--- src/rtl/multi_signal_hold_if.sv ---
// Bundle of the multi_signal_hold data, control and status signals.
// Optional event-counter signals appear when MULTI_HOLD_EVENT_CNT_EN is defined.
interface multi_signal_hold_if #(
  parameter int NUM_CH     = 4,
  parameter int HOLD_WIDTH = 8
);
  logic [NUM_CH-1:0]     data_in;
  logic [HOLD_WIDTH-1:0] hold_cycles;
  logic [NUM_CH-1:0]     mode;
  logic [NUM_CH-1:0]     data_out;
  logic [NUM_CH-1:0]     active;
`ifdef MULTI_HOLD_EVENT_CNT_EN
  logic                  cnt_clr;
  logic [NUM_CH*16-1:0]  event_cnt;

  modport master (
    output data_in, hold_cycles, mode, cnt_clr,
    input  data_out, active, event_cnt
  );
  modport slave (
    input  data_in, hold_cycles, mode, cnt_clr,
    output data_out, active, event_cnt
  );
`else
  modport master (
    output data_in, hold_cycles, mode,
    input  data_out, active
  );
  modport slave (
    input  data_in, hold_cycles, mode,
    output data_out, active
  );
`endif
endinterface

--- src/rtl/multi_signal_hold.sv ---
// multi_signal_hold: per-channel synchroniser followed by a change-lockout
// (mode 0) or retriggerable pulse-stretch (mode 1) hold stage.
// Hold length H comes from hold_cycles; the counter is loaded with H-1
// (or 0 for H<=1) so an output level lasts at least H cycles.
// Optional feature macro: MULTI_HOLD_EVENT_CNT_EN adds saturating 16-bit
// per-channel transition counters (event_cnt) with a synchronous clear (cnt_clr).
module multi_signal_hold #(
  parameter int NUM_CH      = 4,
  parameter int HOLD_WIDTH  = 8,
  parameter int SYNC_STAGES = 2
) (
  input logic                 clk,
  input logic                 rst,
  multi_signal_hold_if.slave  bus
);

  localparam logic [HOLD_WIDTH-1:0] CNT_ZERO = {HOLD_WIDTH{1'b0}};
  localparam logic [HOLD_WIDTH-1:0] CNT_ONE  = {{(HOLD_WIDTH-1){1'b0}}, 1'b1};

  logic [NUM_CH-1:0]     sync_r [SYNC_STAGES];
  logic [NUM_CH-1:0]     sync_s;
  logic [HOLD_WIDTH-1:0] load_s;
  logic [HOLD_WIDTH-1:0] cnt_r     [NUM_CH];
  logic [HOLD_WIDTH-1:0] cnt_nxt_s [NUM_CH];
  logic [NUM_CH-1:0]     out_r;
  logic [NUM_CH-1:0]     out_nxt_s;
  logic [NUM_CH-1:0]     active_r;
  logic [NUM_CH-1:0]     active_nxt_s;

  // Synchroniser chain: every channel passes through SYNC_STAGES flops.
  always_ff @(posedge clk or posedge rst) begin
    if (rst) begin
      for (int i = 0; i < SYNC_STAGES; i++) begin
        sync_r[i] <= {NUM_CH{1'b0}};
      end
    end else begin
      sync_r[0] <= bus.data_in;
      for (int i = 1; i < SYNC_STAGES; i++) begin
        sync_r[i] <= sync_r[i-1];
      end
    end
  end

  assign sync_s = sync_r[SYNC_STAGES-1];

  // Counter load value: H-1 for H>1, otherwise 0 so the channel never holds.
  always_comb begin
    if (bus.hold_cycles > CNT_ONE) begin
      load_s = bus.hold_cycles - CNT_ONE;
    end else begin
      load_s = CNT_ZERO;
    end
  end

  // Per-channel next output/counter from {mode, holding}; a running hold
  // only counts down, so hold_cycles changes never disturb it.
  always_comb begin
    out_nxt_s    = out_r;
    active_nxt_s = {NUM_CH{1'b0}};
    for (int i = 0; i < NUM_CH; i++) begin
      cnt_nxt_s[i] = cnt_r[i];
      case ({bus.mode[i], (cnt_r[i] != CNT_ZERO)})
        2'b00: begin
          if (sync_s[i] != out_r[i]) begin
            out_nxt_s[i] = sync_s[i];
            cnt_nxt_s[i] = load_s;
          end else begin
            out_nxt_s[i] = out_r[i];
            cnt_nxt_s[i] = cnt_r[i];
          end
        end
        2'b01: begin
          out_nxt_s[i] = out_r[i];
          cnt_nxt_s[i] = cnt_r[i] - CNT_ONE;
        end
        2'b10: begin
          if (sync_s[i]) begin
            out_nxt_s[i] = 1'b1;
            cnt_nxt_s[i] = load_s;
          end else begin
            out_nxt_s[i] = 1'b0;
            cnt_nxt_s[i] = cnt_r[i];
          end
        end
        2'b11: begin
          // Holding output keeps its level; a new pulse retriggers the count.
          if (sync_s[i]) begin
            out_nxt_s[i] = 1'b1;
            cnt_nxt_s[i] = load_s;
          end else begin
            out_nxt_s[i] = out_r[i];
            cnt_nxt_s[i] = cnt_r[i] - CNT_ONE;
          end
        end
        default: begin
          out_nxt_s[i] = out_r[i];
          cnt_nxt_s[i] = cnt_r[i];
        end
      endcase
      active_nxt_s[i] = (cnt_nxt_s[i] != CNT_ZERO);
    end
  end

  // Output, counter and active flag registers.
  always_ff @(posedge clk or posedge rst) begin
    if (rst) begin
      out_r    <= {NUM_CH{1'b0}};
      active_r <= {NUM_CH{1'b0}};
      for (int i = 0; i < NUM_CH; i++) begin
        cnt_r[i] <= CNT_ZERO;
      end
    end else begin
      out_r    <= out_nxt_s;
      active_r <= active_nxt_s;
      for (int i = 0; i < NUM_CH; i++) begin
        cnt_r[i] <= cnt_nxt_s[i];
      end
    end
  end

  assign bus.data_out = out_r;
  assign bus.active   = active_r;

`ifdef MULTI_HOLD_EVENT_CNT_EN
  logic [15:0]          ev_r [NUM_CH];
  logic [NUM_CH*16-1:0] ev_pack_s;

  // Saturating transition counters; a clear beats a coincident transition.
  always_ff @(posedge clk or posedge rst) begin
    if (rst) begin
      for (int i = 0; i < NUM_CH; i++) begin
        ev_r[i] <= 16'h0000;
      end
    end else if (bus.cnt_clr) begin
      for (int i = 0; i < NUM_CH; i++) begin
        ev_r[i] <= 16'h0000;
      end
    end else begin
      for (int i = 0; i < NUM_CH; i++) begin
        if ((out_nxt_s[i] != out_r[i]) && (ev_r[i] != 16'hFFFF)) begin
          ev_r[i] <= ev_r[i] + 16'h0001;
        end else begin
          ev_r[i] <= ev_r[i];
        end
      end
    end
  end

  // Pack the per-channel counters, channel i at bits [16i+15:16i].
  always_comb begin
    ev_pack_s = {(NUM_CH*16){1'b0}};
    for (int i = 0; i < NUM_CH; i++) begin
      ev_pack_s[16*i +: 16] = ev_r[i];
    end
  end

  assign bus.event_cnt = ev_pack_s;
`endif

endmodule

--- src/flat_wrapper.sv ---
// flat-port wrapper written by rule: the top's interface ports become plain ports
module multi_signal_hold_flat 
#(
  parameter int NUM_CH      = 4,
  parameter int HOLD_WIDTH  = 8,
  parameter int SYNC_STAGES = 2
)
  (clk, rst, bus_data_in, bus_hold_cycles, bus_mode, bus_data_out, bus_active);
  multi_signal_hold_if #(.NUM_CH(NUM_CH), .HOLD_WIDTH(HOLD_WIDTH)) bus_i ();
  input logic clk;
  input logic rst;
  input wire logic [$bits(bus_i.data_in)-1:0] bus_data_in;
  input wire logic [$bits(bus_i.hold_cycles)-1:0] bus_hold_cycles;
  input wire logic [$bits(bus_i.mode)-1:0] bus_mode;
  output wire logic [$bits(bus_i.data_out)-1:0] bus_data_out;
  output wire logic [$bits(bus_i.active)-1:0] bus_active;
  assign bus_i.data_in = bus_data_in;
  assign bus_i.hold_cycles = bus_hold_cycles;
  assign bus_i.mode = bus_mode;
  assign bus_data_out = bus_i.data_out;
  assign bus_active = bus_i.active;
  multi_signal_hold #(.NUM_CH(NUM_CH), .HOLD_WIDTH(HOLD_WIDTH), .SYNC_STAGES(SYNC_STAGES)) u_core (.clk(clk), .rst(rst), .bus(bus_i));
endmodule
--- config.mk ---
export PLATFORM = asap7
export DESIGN_NAME = multi_signal_hold_flat
export DESIGN_NICKNAME = d
export VERILOG_FILES = /design/src/rtl/multi_signal_hold_if.sv /design/src/rtl/multi_signal_hold.sv /design/src/flat_wrapper.sv
export SDC_FILE = /design/constraint.sdc
export NUM_CORES = 1
export LEC_CHECK = 0
export BUFFER_PORTS_ARGS = -buffer_cell BUFx4_ASAP7_75t_R
export CORE_UTILIZATION = 64
export CORNER = TC
export DETAILED_ROUTE_END_ITERATION = 6
export PLACE_DENSITY_LB_ADDON = 0.12
export SETUP_SLACK_MARGIN = 40.0
export SYNTH_ARGS = -nofsm -noshare
export SYNTH_HDL_FRONTEND = slang
export SYNTH_SLANG_ARGS = --single-unit
--- constraint.sdc ---
# times in ps, capacitances in fF
create_clock -name clk -period 892 [get_ports clk]
set_clock_uncertainty 10 [all_clocks]
set_input_delay 178.4 -clock clk [delete_from_list [all_inputs] [get_ports clk]]
set_output_delay 178.4 -clock clk [all_outputs]
set_load 1 [all_outputs]
==> impl_results.rst, run 1 <==
.. list-table::
   :header-rows: 1

   * - Metric
     - Value
   * - Result of the run
     - complete, no violations
   * - Quantity of hold-fixing buffers added after cts
     - 0
   * - Per-instance average area after synthesis
     - roughly 0.15 um2
   * - Number of standard cells in the final layout excluding fillers
     - 403
   * - Internal
     - 151 uW
   * - Cell Rows
     - 29
   * - DRT iter0 DRCs
     - 77
   * - Via density per instance
     - approximately 6.9
   * - Most repeated library cell on the critical path
     - OR5x1_ASAP7_75t_R
   * - Clock-pin slew on the worst setup and hold paths
     - 46 ps
   * - Sum of routed wire segments on M2
     - 232 um
   * - Setup crit start kind
     - input port
   * - Worst Hold Slack
     - between 20 and 30 ps
   * - Count of input and output buffers
     - 25
   * - Worst-skew pair later-pin latency
     - 59 ps
   * - Final Wtd Congestion
     - 0.584
   * - DRC violation count after routing
     - 0
   * - Die Span Y
     - 9.94 um
   * - Buffer levels on the longest clock path
     - 2
   * - Logic gate share of total power
     - 41.6%
   * - Total Wirelength
     - approximately 680 um
   * - Layout net count
     - 362
   * - Detail Placement HPWL
     - 521 um
   * - Ys flop type
     - DFFASRHQNx1_ASAP7_75t_R
   * - Count of mapped cells out of synthesis
     - 272
   * - Leakage power total
     - 29.4 nW
   * - Cell type of the slowest stage on the worst timing path
     - OR5x1_ASAP7_75t_R
   * - Total M3 wirelength after detailed routing
     - about 360 um
   * - Bufs and invs on worst path
     - 1
   * - Layout Area Growth over Synthesis
     - 15.9%
   * - Cell chosen for the clock root
     - BUFx2_ASAP7_75t_R
   * - Leading area contributor after synthesis
     - DFFASRHQNx1_ASAP7_75t_R
   * - Top-Level Pins
     - 26
   * - Dominant cells by area after synthesis
     - DFFASRHQNx1_ASAP7_75t_R 45%, AO21x1_ASAP7_75t_R 4.3%, XNOR2x2_ASAP7_75t_R 4.0%
   * - Share of cells above drive strength 1
     - 25.8%
   * - Setup CP Type
     - input port to flop
   * - Arr. time, crit path
     - 443 ps
   * - CTS resizes
     - 0
   * - Total M4 wirelength after detailed routing
     - just under 70 um
   * - Ratio of total power to cell area
     - around 5000 mW/mm2
   * - Proportion of total power due to net switching
     - 37.0%
   * - Share of the yosys chip area belonging to registers
     - 45.1%
   * - Full die area
     - 98.8 um2
   * - Final total negative setup slack
     - 0 ps
   * - Slew at the pin with the worst max-slew slack
     - slightly below 200 ps
   * - Final ANT Viol Nets
     - 0
   * - Top cells by count, synth
     - 48 x DFFASRHQNx1_ASAP7_75t_R, 36 x INVx1_ASAP7_75t_R, 20 x AO21x1_ASAP7_75t_R, 14 x AND2x2_ASAP7_75t_R, 14 x NAND2x1_ASAP7_75t_R
   * - Power consumption
     - 241 uW
   * - Worst slack, placed
     - 433 ps
   * - Total routing resource utilization after global routing
     - 8.94%
   * - Worst path cell trace
     - BUFx4 > OR5x1 > OR3x1 > AND2x2 > OR4x1 > AO221x1 > OR5x1
   * - Proportion of power drawn by the clock network
     - around an eighth
   * - Switching component of the power
     - 89.1 uW
   * - Die outline width
     - roughly 9.9 um
   * - Hold WC Path Type
     - flop to flop
   * - Total clock sinks
     - 48
   * - Vias in the first global route
     - 2581
   * - Setup WS post-layout
     - roughly 500 ps
   * - Critical path's largest stage delay
     - 66 ps
   * - Worst slew margin relative to its limit
     - 39.8%
   * - Initial DRT Pass Iterations
     - 4
   * - Clock buffer count from CTS
     - 5
   * - IR Drop Worst-Case VDD
     - about 0.0014 V
   * - Setup fix buffers added after clock tree synthesis
     - 0
   * - Final Cycle Share
     - 44.7%
   * - H-tree depth
     - 2
   * - Cells after DPL
     - 395
   * - Pin count of the biggest net entering global routing
     - 49
   * - Post-Synthesis Cell Area
     - 40.4 um2
   * - Synth unique cells
     - 35
   * - Asr flop ratio synth
     - 100%
   * - Part of the total power dissipated in sequential elements
     - ~46%
   * - Time the worst path needs with I/O delays and setup
     - 399 ps
   * - Most instantiated library cell after synthesis
     - DFFASRHQNx1_ASAP7_75t_R
   * - First-pass GRT wire length
     - 1150 um
   * - Final hold violation count
     - 0
   * - Number of pins exceeding their max-slew limit in the final report
     - 0
   * - Timing-limited maximum frequency
     - 2.51 GHz
   * - Worst Setup End Kind
     - flop
   * - Count of max-cap constraint violations
     - 0
   * - Total gr overflow
     - 0
   * - Diodes inserted
     - 0
   * - Effective utilization at floorplan
     - roughly two thirds
   * - Placeable core region
     - 61.7 um2
   * - Top cell type's share of synthesized area
     - 45.1%
   * - Warnings from Yosys
     - 1
   * - Via Count
     - 2771
   * - Yosys reg bits
     - 48
   * - Required time worst endpoint
     - 936 ps
   * - RSZ-0062 raised after global routing
     - false
   * - Post-DR wirelength/cell
     - 1.69 um
   * - TritonCTS clock tree
     - built
   * - Crit path max fanout
     - 7
   * - Family with the most delay on the worst path
     - simple AND/OR/NAND/NOR gates
   * - Final-report setup violation count
     - 0
[power groups by stage]
| stage | logic [mW] | clock network, mW | registers [mW] |
|---|---|---|---|
| global placement | 0.0987 | 0 | 0.112 |
| detailed placement | 0.0993 | 0 | 0.113 |
| CTS | 0.0997 | 0.0300 | 0.111 |
| floorplan | 0.0882 | 0 | 0.109 |
| global route | 0.105 | 0.0316 | 0.113 |
| finish | 0.100 | 0.0295 | 0.111 |
[cells by family after synthesis]
logic type      share of synthesized area [%]
simple gates                             20.7
flops                                    45.1
other cells                             0.108
buf+inv                                  5.24
xor+xnor                                 5.60
compound gates                           23.3
[through the flow]
stage / utilization [%] / area [um2]
global route: 75.8 / 46.8
finish: 75.8 / 46.8
detailed placement: 74.8 / 46.1
CTS: 75.8 / 46.8
floorplan: - / 42.4
global placement: 74.8 / 46.1
[worst paths after layout]
kind | from | endpoint | slack (ps) | cells past startpoint
hold reg to reg | u_core.sync_r[6] | u_core.sync_s[2] | 27 | 1
min in group asynchronous | rst | u_core.cnt_r[25] | 157 | 2
setup reg to reg | u_core.cnt_r[29] | u_core.bus.active[0] | 555 | 6
hold / removal | u_core.sync_r[6] | u_core.sync_s[2] | 27 | 1
setup / recovery | bus_hold_cycles[0] | u_core.bus.active[2] | 493 | 7
max in group asynchronous | rst | u_core.cnt_r[9] | 676 | 2
[area by class of cell]
type / instances / area, um2
multi-input combinational: 180 / 20.0
sequential: 48 / 18.2
fill: 314 / 14.9
timing repair buffer: 25 / 2.55
tie: 48 / 2.10
tap: 58 / 1.69
inverter: 36 / 1.59
clock buffer: 5 / 0.365
clock inverter: 3 / 0.277
[worst reg2reg max path, stage by stage (launching register included)]
cell and delay, ps:
DFFASRHQNx1_ASAP7_75t_R 86, AND5x1_ASAP7_75t_R 59, AND5x1_ASAP7_75t_R 45, AO221x1_ASAP7_75t_R 44
AO22x1_ASAP7_75t_R 39, OR2x2_ASAP7_75t_R 22, OR4x1_ASAP7_75t_R 16
[flip-flops by register name, summed over array words and instances, names as in the netlist]
name	count
u_core.cnt_r	32
u_core.bus.active	4
u_core.bus.data_out	4
u_core.sync_r	4
u_core.sync_s	4
[cell usage in the layout, fill, tap and decap left out, types with 2 or more instances in the layout]
cell / instances
AOI21x1_ASAP7_75t_R: 8
XOR2x2_ASAP7_75t_R: 3
NAND2x1_ASAP7_75t_R: 14
OR5x1_ASAP7_75t_R: 4
OA21x2_ASAP7_75t_R: 9
TIEHIx1_ASAP7_75t_R: 48
AND2x2_ASAP7_75t_R: 14
OR4x1_ASAP7_75t_R: 8
AO32x1_ASAP7_75t_R: 10
NOR2x1_ASAP7_75t_R: 9
AND5x2_ASAP7_75t_R: 2
INVx1_ASAP7_75t_R: 35
OR3x1_ASAP7_75t_R: 5
AO21x1_ASAP7_75t_R: 20
DFFASRHQNx1_ASAP7_75t_R: 48
OA211x2_ASAP7_75t_R: 6
AO221x1_ASAP7_75t_R: 5
INVx5_ASAP7_75t_R: 2
AO22x1_ASAP7_75t_R: 11
AND4x1_ASAP7_75t_R: 3
AND3x1_ASAP7_75t_R: 8
XNOR2x2_ASAP7_75t_R: 10
BUFx4_ASAP7_75t_R: 25
OAI21x1_ASAP7_75t_R: 10
BUFx2_ASAP7_75t_R: 5
AND5x1_ASAP7_75t_R: 4
AND4x2_ASAP7_75t_R: 2
OAI22x1_ASAP7_75t_R: 2
OR2x2_ASAP7_75t_R: 6
[layer usage]
| layer | GRT usage, % | part of all wire, % | up-vias |
|---|---|---|---|
| M1 | - | - | 1072 |
| M2 | 19.9 | 34 | 1504 |
| M3 | 19.0 | 52 | 171 |
| M4 | 2.15 | 10 | 24 |
| M5 | 2.55 | 3.1 | 0 |
| M6 | 0 | 0 | 0 |
| M7 | 0 | 0 | - |
No activity file was read; power rests on OpenSTA's default activity.
==> run 2: changes to the inputs <==
--- a/config.mk
+++ b/config.mk
@@ -5,8 +5,9 @@
 export SDC_FILE = /design/constraint.sdc
 export NUM_CORES = 1
 export LEC_CHECK = 0
+export ABC_AREA = 1
 export BUFFER_PORTS_ARGS = -buffer_cell BUFx4_ASAP7_75t_R
-export CORE_UTILIZATION = 64
+export CORE_UTILIZATION = 55
 export CORNER = TC
 export DETAILED_ROUTE_END_ITERATION = 6
 export PLACE_DENSITY_LB_ADDON = 0.12
==> constraint.sdc (replaced) <==
# times in ps, capacitances in fF
create_clock -name clk -period 350 [get_ports clk]
set_clock_uncertainty 10 [all_clocks]
set_input_delay 70 -clock clk [delete_from_list [all_inputs] [get_ports clk]]
set_output_delay 70 -clock clk [all_outputs]
set_load 1 [all_outputs]
==> run 2 against run 1 <==
Compared with the run above: cell area grew 36%; utilization decreased by 6.3 points; via count is 27% higher; highest routed layer unchanged.
==> impl_results.rst, run 2 <==
.. list-table::
   :header-rows: 1

   * - Metric
     - Value
   * - Result of the run
     - complete, no violations
   * - Timing-limited maximum frequency
     - about 3.2 GHz
   * - Pin count of the biggest net entering global routing
     - 49
   * - Family with the most delay on the worst path
     - simple AND/OR/NAND/NOR gates
   * - Leakage power total
     - 44.2 nW
   * - Worst reg2reg endpoint
     - u_core.bus.active[1]
   * - Flip-flop and latch area
     - between 15 and 20 um2
   * - Proportion of power drawn by the clock network
     - between 9 and 10%
   * - Bufs and invs on worst path
     - 2
   * - Die outline width
     - between 10 and 15 um
   * - Leading area contributor after synthesis
     - DFFASRHQNx1_ASAP7_75t_R
   * - Register with the most flip-flops
     - u_core.cnt_r
   * - Ys flop type
     - DFFASRHQNx1_ASAP7_75t_R
   * - Total clock sinks
     - 48
   * - Setup crit start kind
     - flop
   * - Cells after DPL
     - 556
   * - R2R cell count
     - 12
   * - Final Core Density
     - 69.5%
   * - Final Cycle Share
     - about nine tenths
   * - Worst path cell trace
     - NAND2x2 > NOR2x2 > NAND2x2 > INVx2 > NAND2x2 > BUFx6f > NAND2x1 > AOI21x1 > AOI21x1 > NAND3x1 > NOR2x1 > NAND2x1
   * - Most common library cell in the layout ignoring fill and taps
     - INVx1_ASAP7_75t_R
   * - Effective utilization at floorplan
     - 57.4%
   * - Internal
     - 515 uW
   * - Placeable core region
     - 91.9 um2
   * - Area taken by multi-input logic gates
     - 30.5 um2
   * - Per-instance average area after synthesis
     - 0.130 um2
   * - Cell Rows
     - 35
   * - Endpoint with the worst hold slack
     - u_core.sync_r[5]
   * - DRT iter0 DRCs
     - 65
   * - Worst slew margin relative to its limit
     - 33.3%
   * - Cell type of the slowest stage on the worst timing path
     - DFFASRHQNx1_ASAP7_75t_R
   * - Via density per instance
     - between 5 and 6
   * - Clock-pin slew on the worst setup and hold paths
     - 46 ps
   * - Number of standard cells in the final layout excluding fillers
     - 596
   * - Cell chosen for the clock root
     - BUFx2_ASAP7_75t_R
   * - Vias in the first global route
     - 3251
   * - Final total negative setup slack
     - 0 ps
   * - Count of fill cells added during filler insertion
     - approximately 510
   * - Total routing resource utilization after global routing
     - roughly 8.6%
   * - Synth unique cells
     - 34
   * - Critical path's largest stage delay
     - ~78 ps
   * - Hold WC Path Type
     - input port to flop
   * - Final hold violation count
     - 0
   * - Required time worst endpoint
     - 382 ps
   * - Share of the yosys chip area belonging to registers
     - 34.5%
   * - Warnings from Yosys
     - 1
   * - Post-DR wirelength/cell
     - about 1.6 um
   * - Top cell type's share of synthesized area
     - 34.5%
   * - IR Drop Worst-Case VDD
     - 0.00440 V
   * - Final ANT Viol Nets
     - 0
   * - Switching component of the power
     - about 400 uW
   * - Largest register FFs
     - 32
   * - Initial DRT Pass Iterations
     - 3
   * - TritonCTS clock tree
     - built
   * - Diodes inserted
     - 0
   * - Layout Area Growth over Synthesis
     - 21.1%
   * - Top-Level Pins
     - 26
   * - Yosys reg bits
     - 48
   * - Most repeated library cell on the critical path
     - NAND2x2_ASAP7_75t_R
   * - Worst slack, placed
     - 15.7 ps
   * - Buffer levels on the longest clock path
     - 2
   * - Count of input and output buffers
     - 25
   * - Crit path max fanout
     - 3
   * - Time the worst path needs with I/O delays and setup
     - about 310 ps
   * - Worst-skew pair later-pin latency
     - 58 ps
   * - Top library cells by usage in the layout, fill and taps aside
     - 73 x INVx1_ASAP7_75t_R, 54 x NAND2x1_ASAP7_75t_R, 48 x DFFASRHQNx1_ASAP7_75t_R, 48 x TIEHIx1_ASAP7_75t_R, 40 x NOR2x1_ASAP7_75t_R
   * - Clock buffer count from CTS
     - 5
   * - Dominant cells by area after synthesis
     - DFFASRHQNx1_ASAP7_75t_R 35%, NAND2x1_ASAP7_75t_R 9.0%, AOI21x1_ASAP7_75t_R 8.6%
   * - Worst Setup End Kind
     - flop
   * - Slew at the pin with the worst max-slew slack
     - ~210 ps
   * - Most instantiated library cell after synthesis
     - INVx1_ASAP7_75t_R
   * - Count of max-cap constraint violations
     - 0
   * - Total gr overflow
     - 0
   * - Proportion of total power due to net switching
     - 44.5%
   * - Full die area
     - 139 um2
   * - Count of mapped cells out of synthesis
     - 405
   * - DRC violation count after routing
     - 0
   * - H-tree depth
     - 2
   * - Worst hold stages
     - 2
   * - RSZ-0062 raised after global routing
     - true
   * - Worst reg-to-reg setup slack
     - 39 ps
   * - Final-report setup violation count
     - 0
   * - Final Wtd Congestion
     - between 0.5 and 0.6
   * - Number of pins exceeding their max-slew limit in the final report
     - 0
   * - Layout net count
     - 543
   * - Asr flop ratio synth
     - 100%
   * - Worst reg2reg startpoint
     - u_core.cnt_r[16]
   * - Ratio of total power to cell area
     - 14500 mW/mm2
   * - Via Count
     - 3516
   * - Post-Synthesis Cell Area
     - approximately 53 um2
   * - Top cells by count, synth
     - 75 x INVx1_ASAP7_75t_R, 54 x NAND2x1_ASAP7_75t_R, 48 x DFFASRHQNx1_ASAP7_75t_R, 41 x NOR2x1_ASAP7_75t_R, 39 x AOI21x1_ASAP7_75t_R
   * - Hold wc startpoint
     - bus_data_in[1]
   * - First-pass GRT wire length
     - between 1500 and 2000 um
   * - Detail Placement HPWL
     - about 740 um
   * - Share of cells above drive strength 1
     - between 20% and 30%
   * - Logic gate share of total power
     - 60.3%
   * - Total Wirelength
     - 933 um
   * - Die Span Y
     - 11.8 um
   * - Setup CP Type
     - flop to flop
   * - Part of the total power dissipated in sequential elements
     - 30.7%
   * - Arr. time, crit path
     - 343 ps
   * - Setup WS post-layout
     - 39.0 ps
[run 2: cell count changes after synthesis, sizes merged, moves of 10 or more]
| cell | change |
|---|---|
| NAND2 | +54 |
| INV | +47 |
| NOR2 | +40 |
| AOI21 | +31 |
| OAI21 | +18 |
| AO22 | -11 |
| AO32 | -10 |
[run 2: kinds of logic after synthesis]
group	after synthesis	share of synthesized area (%)
xor gates and xnor gates	16	4.87
AOI/OAI and AO/OA	97	20.9
other	1	0.0830
DFF	48	34.5
buffers and inverters	85	7.74
and+or+nand+nor	158	31.9
[run 2: stage by stage]
| stage | area (um2) | hold slack, ps | total power, mW |
|---|---|---|---|
| final | 63.8 | 18.4 | 0.927 |
| after global routing | 63.8 | 12.8 | 0.965 |
| after CTS | 61.8 | 0.248 | 0.886 |
| after detailed placement | 60.1 | 37.3 | 0.794 |
| after global placement | 60.1 | 36.9 | 0.789 |
| after floorplan | 54.8 | 36.6 | 0.724 |
[run 2: final cells by class]
cell class	instances	area share [%]
multi-input cells	271	47.7
flip-flops and latches	48	28.5
repair buffers	68	10.1
inverters	83	6.10
tie cells	48	3.29
well taps	70	3.20
clock buffers	6	0.891
clock inverters	2	0.251
[run 2: power by group through the flow]
stage / clock network (mW) / registers (mW) / logic [mW]
3_3_place_gp: 0 / 0.295 / 0.494
5_1_grt: 0.0899 / 0.289 / 0.586
2_1_floorplan: 0 / 0.295 / 0.429
6_report: 0.0839 / 0.284 / 0.558
3_5_place_dp: 0 / 0.296 / 0.498
4_1_cts: 0.0856 / 0.286 / 0.514
[run 2: how the worst max path moves through the flow]
stage / cells past startpoint / start / to
after global placement: 12 / bus_hold_cycles[5] / u_core.bus.active[1]
after CTS: 11 / u_core.cnt_r[16] / u_core.bus.active[1]
after global routing: 12 / u_core.cnt_r[16] / u_core.bus.active[1]
after floorplan: 11 / u_core.cnt_r[16] / u_core.bus.active[1]
after detailed placement: 12 / bus_hold_cycles[3] / u_core.bus.active[1]
final: 12 / u_core.cnt_r[16] / u_core.bus.active[1]
[run 2: per-layer routing]
metal  share of wire [%]  global-route usage, %  wire [um]
M7                     0                      0          0
M6                     0                      0          0
M5                   1.5                   1.47         14
M3                    53                   18.1        497
M4                   6.6                   1.92         62
M2                    38                   20.3        359
[run 2: timing repair]
action | CTS | global route
setup buffers | 8 | 20
setup endpoints to repair | 4 | 4
endpoints found under the hold margin | 2 | 2
pin swaps | 2 | 14
hold buffers | 2 | 2
resized for setup | 1 | 2
==> run 3: changes to the inputs <==
--- a/config.mk
+++ b/config.mk
@@ -10,6 +10,7 @@
 export CORE_UTILIZATION = 55
 export CORNER = TC
 export DETAILED_ROUTE_END_ITERATION = 6
+export GPL_TIMING_DRIVEN = 0
 export PLACE_DENSITY_LB_ADDON = 0.12
 export SETUP_SLACK_MARGIN = 40.0
 export SYNTH_ARGS = -nofsm -noshare
==> constraint.sdc (replaced) <==
# times in ps, capacitances in fF
create_clock -name clk -period 285 [get_ports clk]
set_clock_uncertainty 10 [all_clocks]
set_input_delay 57 -clock clk [delete_from_list [all_inputs] [get_ports clk]]
set_output_delay 57 -clock clk [all_outputs]
set_load 1 [all_outputs]
==> run 3 against run 2 <==
Compared with the run above: first-iteration DRC count up 12%; register-to-register slack worse by 51 ps; largest cell class unchanged; wire length rose by 4.3%; sequential share of layout area shrank 1.1 points; the flow now finishes with violations (setup timing); die area did not move.
==> impl_results.rst, run 3 (synthesized netlist as in run 2, its figures left out) <==
.. list-table::
   :header-rows: 1

   * - Metric
     - Value
   * - Post-DR wirelength/cell
     - 1.60 um
   * - Worst setup path endpoint
     - u_core.bus.active[3]
   * - R2R cell count
     - 9
   * - Family with the most delay on the worst path
     - simple AND/OR/NAND/NOR gates
   * - Effective utilization at floorplan
     - 57.4%
   * - Cell chosen for the clock root
     - BUFx2_ASAP7_75t_R
   * - Worst Setup End Kind
     - flop
   * - Time the worst path needs with I/O delays and setup
     - 297 ps
   * - Leakage power total
     - 48.4 nW
   * - Worst slack, placed
     - -56.9 ps
   * - Buffer levels on the longest clock path
     - 2
   * - Count of fill cells added during filler insertion
     - 520
   * - Final Wtd Congestion
     - 0.533
   * - Crit path max fanout
     - 5
   * - Die outline width
     - 11.8 um
   * - Total gr overflow
     - 0
   * - Arr. time, crit path
     - 329 ps
   * - Clock buffer count from CTS
     - 5
   * - Final-report setup violation count
     - 3
   * - Violations in the final reports
     - setup timing
   * - Final ANT Viol Nets
     - 0
   * - Worst Hold Slack
     - 7.21 ps
   * - H-tree depth
     - 2
   * - Setup CP Type
     - flop to flop
   * - Total clock sinks
     - 48
   * - Area after detailed placement
     - 60.0 um2
   * - Largest register FFs
     - 32
   * - Top-Level Pins
     - 26
   * - Critical path's largest stage delay
     - 79 ps
   * - Total Wirelength
     - 973 um
   * - Worst-skew pair later-pin latency
     - slightly below 60 ps
   * - Worst reg2reg endpoint
     - u_core.bus.active[3]
   * - RSZ-0062 raised after global routing
     - true
   * - IR Drop Worst-Case VDD
     - 0.00633 V
   * - Final hold violation count
     - 0
   * - Worst slew margin relative to its limit
     - 70.3%
   * - Clock-pin slew on the worst setup and hold paths
     - 44 ps
   * - Cell Rows
     - 35
   * - DRC violation count after routing
     - 0
   * - Placeable core region
     - 91.9 um2
   * - Number of pins exceeding their max-slew limit in the final report
     - 0
   * - Diodes inserted
     - 0
   * - Non-Filler Cell Area, Final
     - around 67 um2
   * - Initial DRT Pass Iterations
     - 3
   * - Ratio of total power to cell area
     - 17900 mW/mm2
   * - Worst path cell trace
     - NAND2x2 > NOR2x1 > NAND2x1 > OAI21x1 > INVx2 > AOI22x1 > NAND2x2 > NOR3x1 > NAND3x1
   * - Total routing resource utilization after global routing
     - 9.16%
   * - Via density per instance
     - 6.00
   * - Most common library cell in the layout ignoring fill and taps
     - INVx1_ASAP7_75t_R
   * - Vias in the first global route
     - 3600
   * - Number of logic stages on the critical path including buffering
     - 9
   * - Number of standard cells in the final layout excluding fillers
     - between 600 and 700
   * - Count of input and output buffers
     - 24
   * - Worst reg2reg startpoint
     - u_core.cnt_r[1]
   * - Final Cycle Share
     - 104%
   * - Required time worst endpoint
     - 317 ps
   * - Slew at the pin with the worst max-slew slack
     - ~95 ps
   * - TritonCTS clock tree
     - built
   * - Bufs and invs on worst path
     - 1
   * - Timing-limited maximum frequency
     - 3.36 GHz
   * - Hold WC Path Type
     - input port to flop
   * - Die Span Y
     - approximately 12 um
   * - Layout net count
     - around 560
   * - Pin count of the biggest net entering global routing
     - 30
   * - Full die area
     - 139 um2
   * - Share of cells above drive strength 1
     - 32.6%
   * - Top library cells by usage in the layout, fill and taps aside
     - 69 x INVx1_ASAP7_75t_R, 48 x DFFASRHQNx1_ASAP7_75t_R, 48 x TIEHIx1_ASAP7_75t_R
   * - Launch point of the worst path
     - u_core.cnt_r[1]
   * - Most repeated library cell on the critical path
     - NAND2x2_ASAP7_75t_R
   * - Detail Placement HPWL
     - approximately 740 um
   * - Layout Area Growth over Synthesis
     - 26.2%
   * - First-pass GRT wire length
     - 1650 um
   * - Cell type of the slowest stage on the worst timing path
     - DFFASRHQNx1_ASAP7_75t_R
   * - Count of max-cap constraint violations
     - 0
   * - Setup crit start kind
     - flop
   * - Setup WS post-layout
     - -12.3 ps
   * - Cells after DPL
     - between 500 and 600
   * - Result of the run
     - finished with violations
   * - Register with the most flip-flops
     - u_core.cnt_r
   * - DRT iter0 DRCs
     - 73
   * - Worst reg-to-reg setup slack
     - -12 ps
   * - Final Core Density
     - slightly above 70%
   * - Via Count
     - 3663
-- run 3: cell types whose count changed in the layout (fill, tap and decap cells not counted), moves of 4 or more --
cell	change
NAND2x2_ASAP7_75t_R	+7
BUFx3_ASAP7_75t_R	+11
BUFx4_ASAP7_75t_R	-4
INVx1_ASAP7_75t_R	-4
NAND2x1_ASAP7_75t_R	-7
-- run 3: final cells by class --
class                   count  area, um2  area share (%)
multi-input cells         272       31.6            47.5
inverters                  83       3.97            5.96
clock buffers               8      0.685            1.03
tie cells                  48       2.10            3.16
repair buffers             79       7.71            11.6
flip-flops and latches     48       18.2            27.4
well taps                  70       2.04            3.07
plain buffers               2      0.233           0.351
-- run 3: through the flow --
step	total power [mW]	setup TNS, ps
2_1_floorplan	0.896	-36.5
3_3_place_gp	0.960	-219
3_5_place_dp	0.970	-230
4_1_cts	1.15	-27.4
5_1_grt	1.24	-66.4
6_report	1.19	-36.5
-- run 3: repair_timing --
action / CTS / global route
gates resized for setup: 12 / 14
setup buffers: 41 / 9
endpoints found under the hold margin: 4 / 0
gates cloned: 1 / 0
pin swaps: 38 / 26
endpoints found under the setup margin: 38 / 36
hold buffers: 4 / 0
-- run 3: worst reg2reg max path: stages, from the launching register on --
cell	delay, ps
DFFASRHQNx1_ASAP7_75t_R	79
NAND2x2_ASAP7_75t_R	23
NOR2x1_ASAP7_75t_R	18
NAND2x1_ASAP7_75t_R	26
OAI21x1_ASAP7_75t_R	31
INVx2_ASAP7_75t_R	23
AOI22x1_ASAP7_75t_R	17
NAND2x2_ASAP7_75t_R	17
NOR3x1_ASAP7_75t_R	17
NAND3x1_ASAP7_75t_R	21
-- run 3: how the worst min path moves through the flow --
stage,from,endpoint,slack (ps),cells after the start
3_3_place_gp,u_core.sync_r[5],u_core.sync_s[1],37,1
6_report,bus_data_in[2],u_core.sync_r[6],7,2
2_1_floorplan,bus_data_in[0],u_core.sync_r[4],37,0
3_5_place_dp,u_core.sync_r[6],u_core.sync_s[2],37,1
5_1_grt,bus_data_in[0],u_core.sync_r[4],2,2
4_1_cts,bus_data_in[2],u_core.sync_r[6],6,2
-- run 3: where the power goes --
group,internal [mW],leakage [nW],switching [mW]
registers,0.283,8.63,0.0609
clock network,0.0365,0.716,0.0611
logic,0.343,39.0,0.404
-- run 3: layer usage --
layer  vias to the layer above  track usage, %  routed length (um)
M3                         159            20.2                 519
M7                           -               0                   0
M1                        1483               -                   -
M5                           0            1.81                  19
M6                           0               0                   0
M2                        2002            20.3                 362
M4                          19            1.98                  71
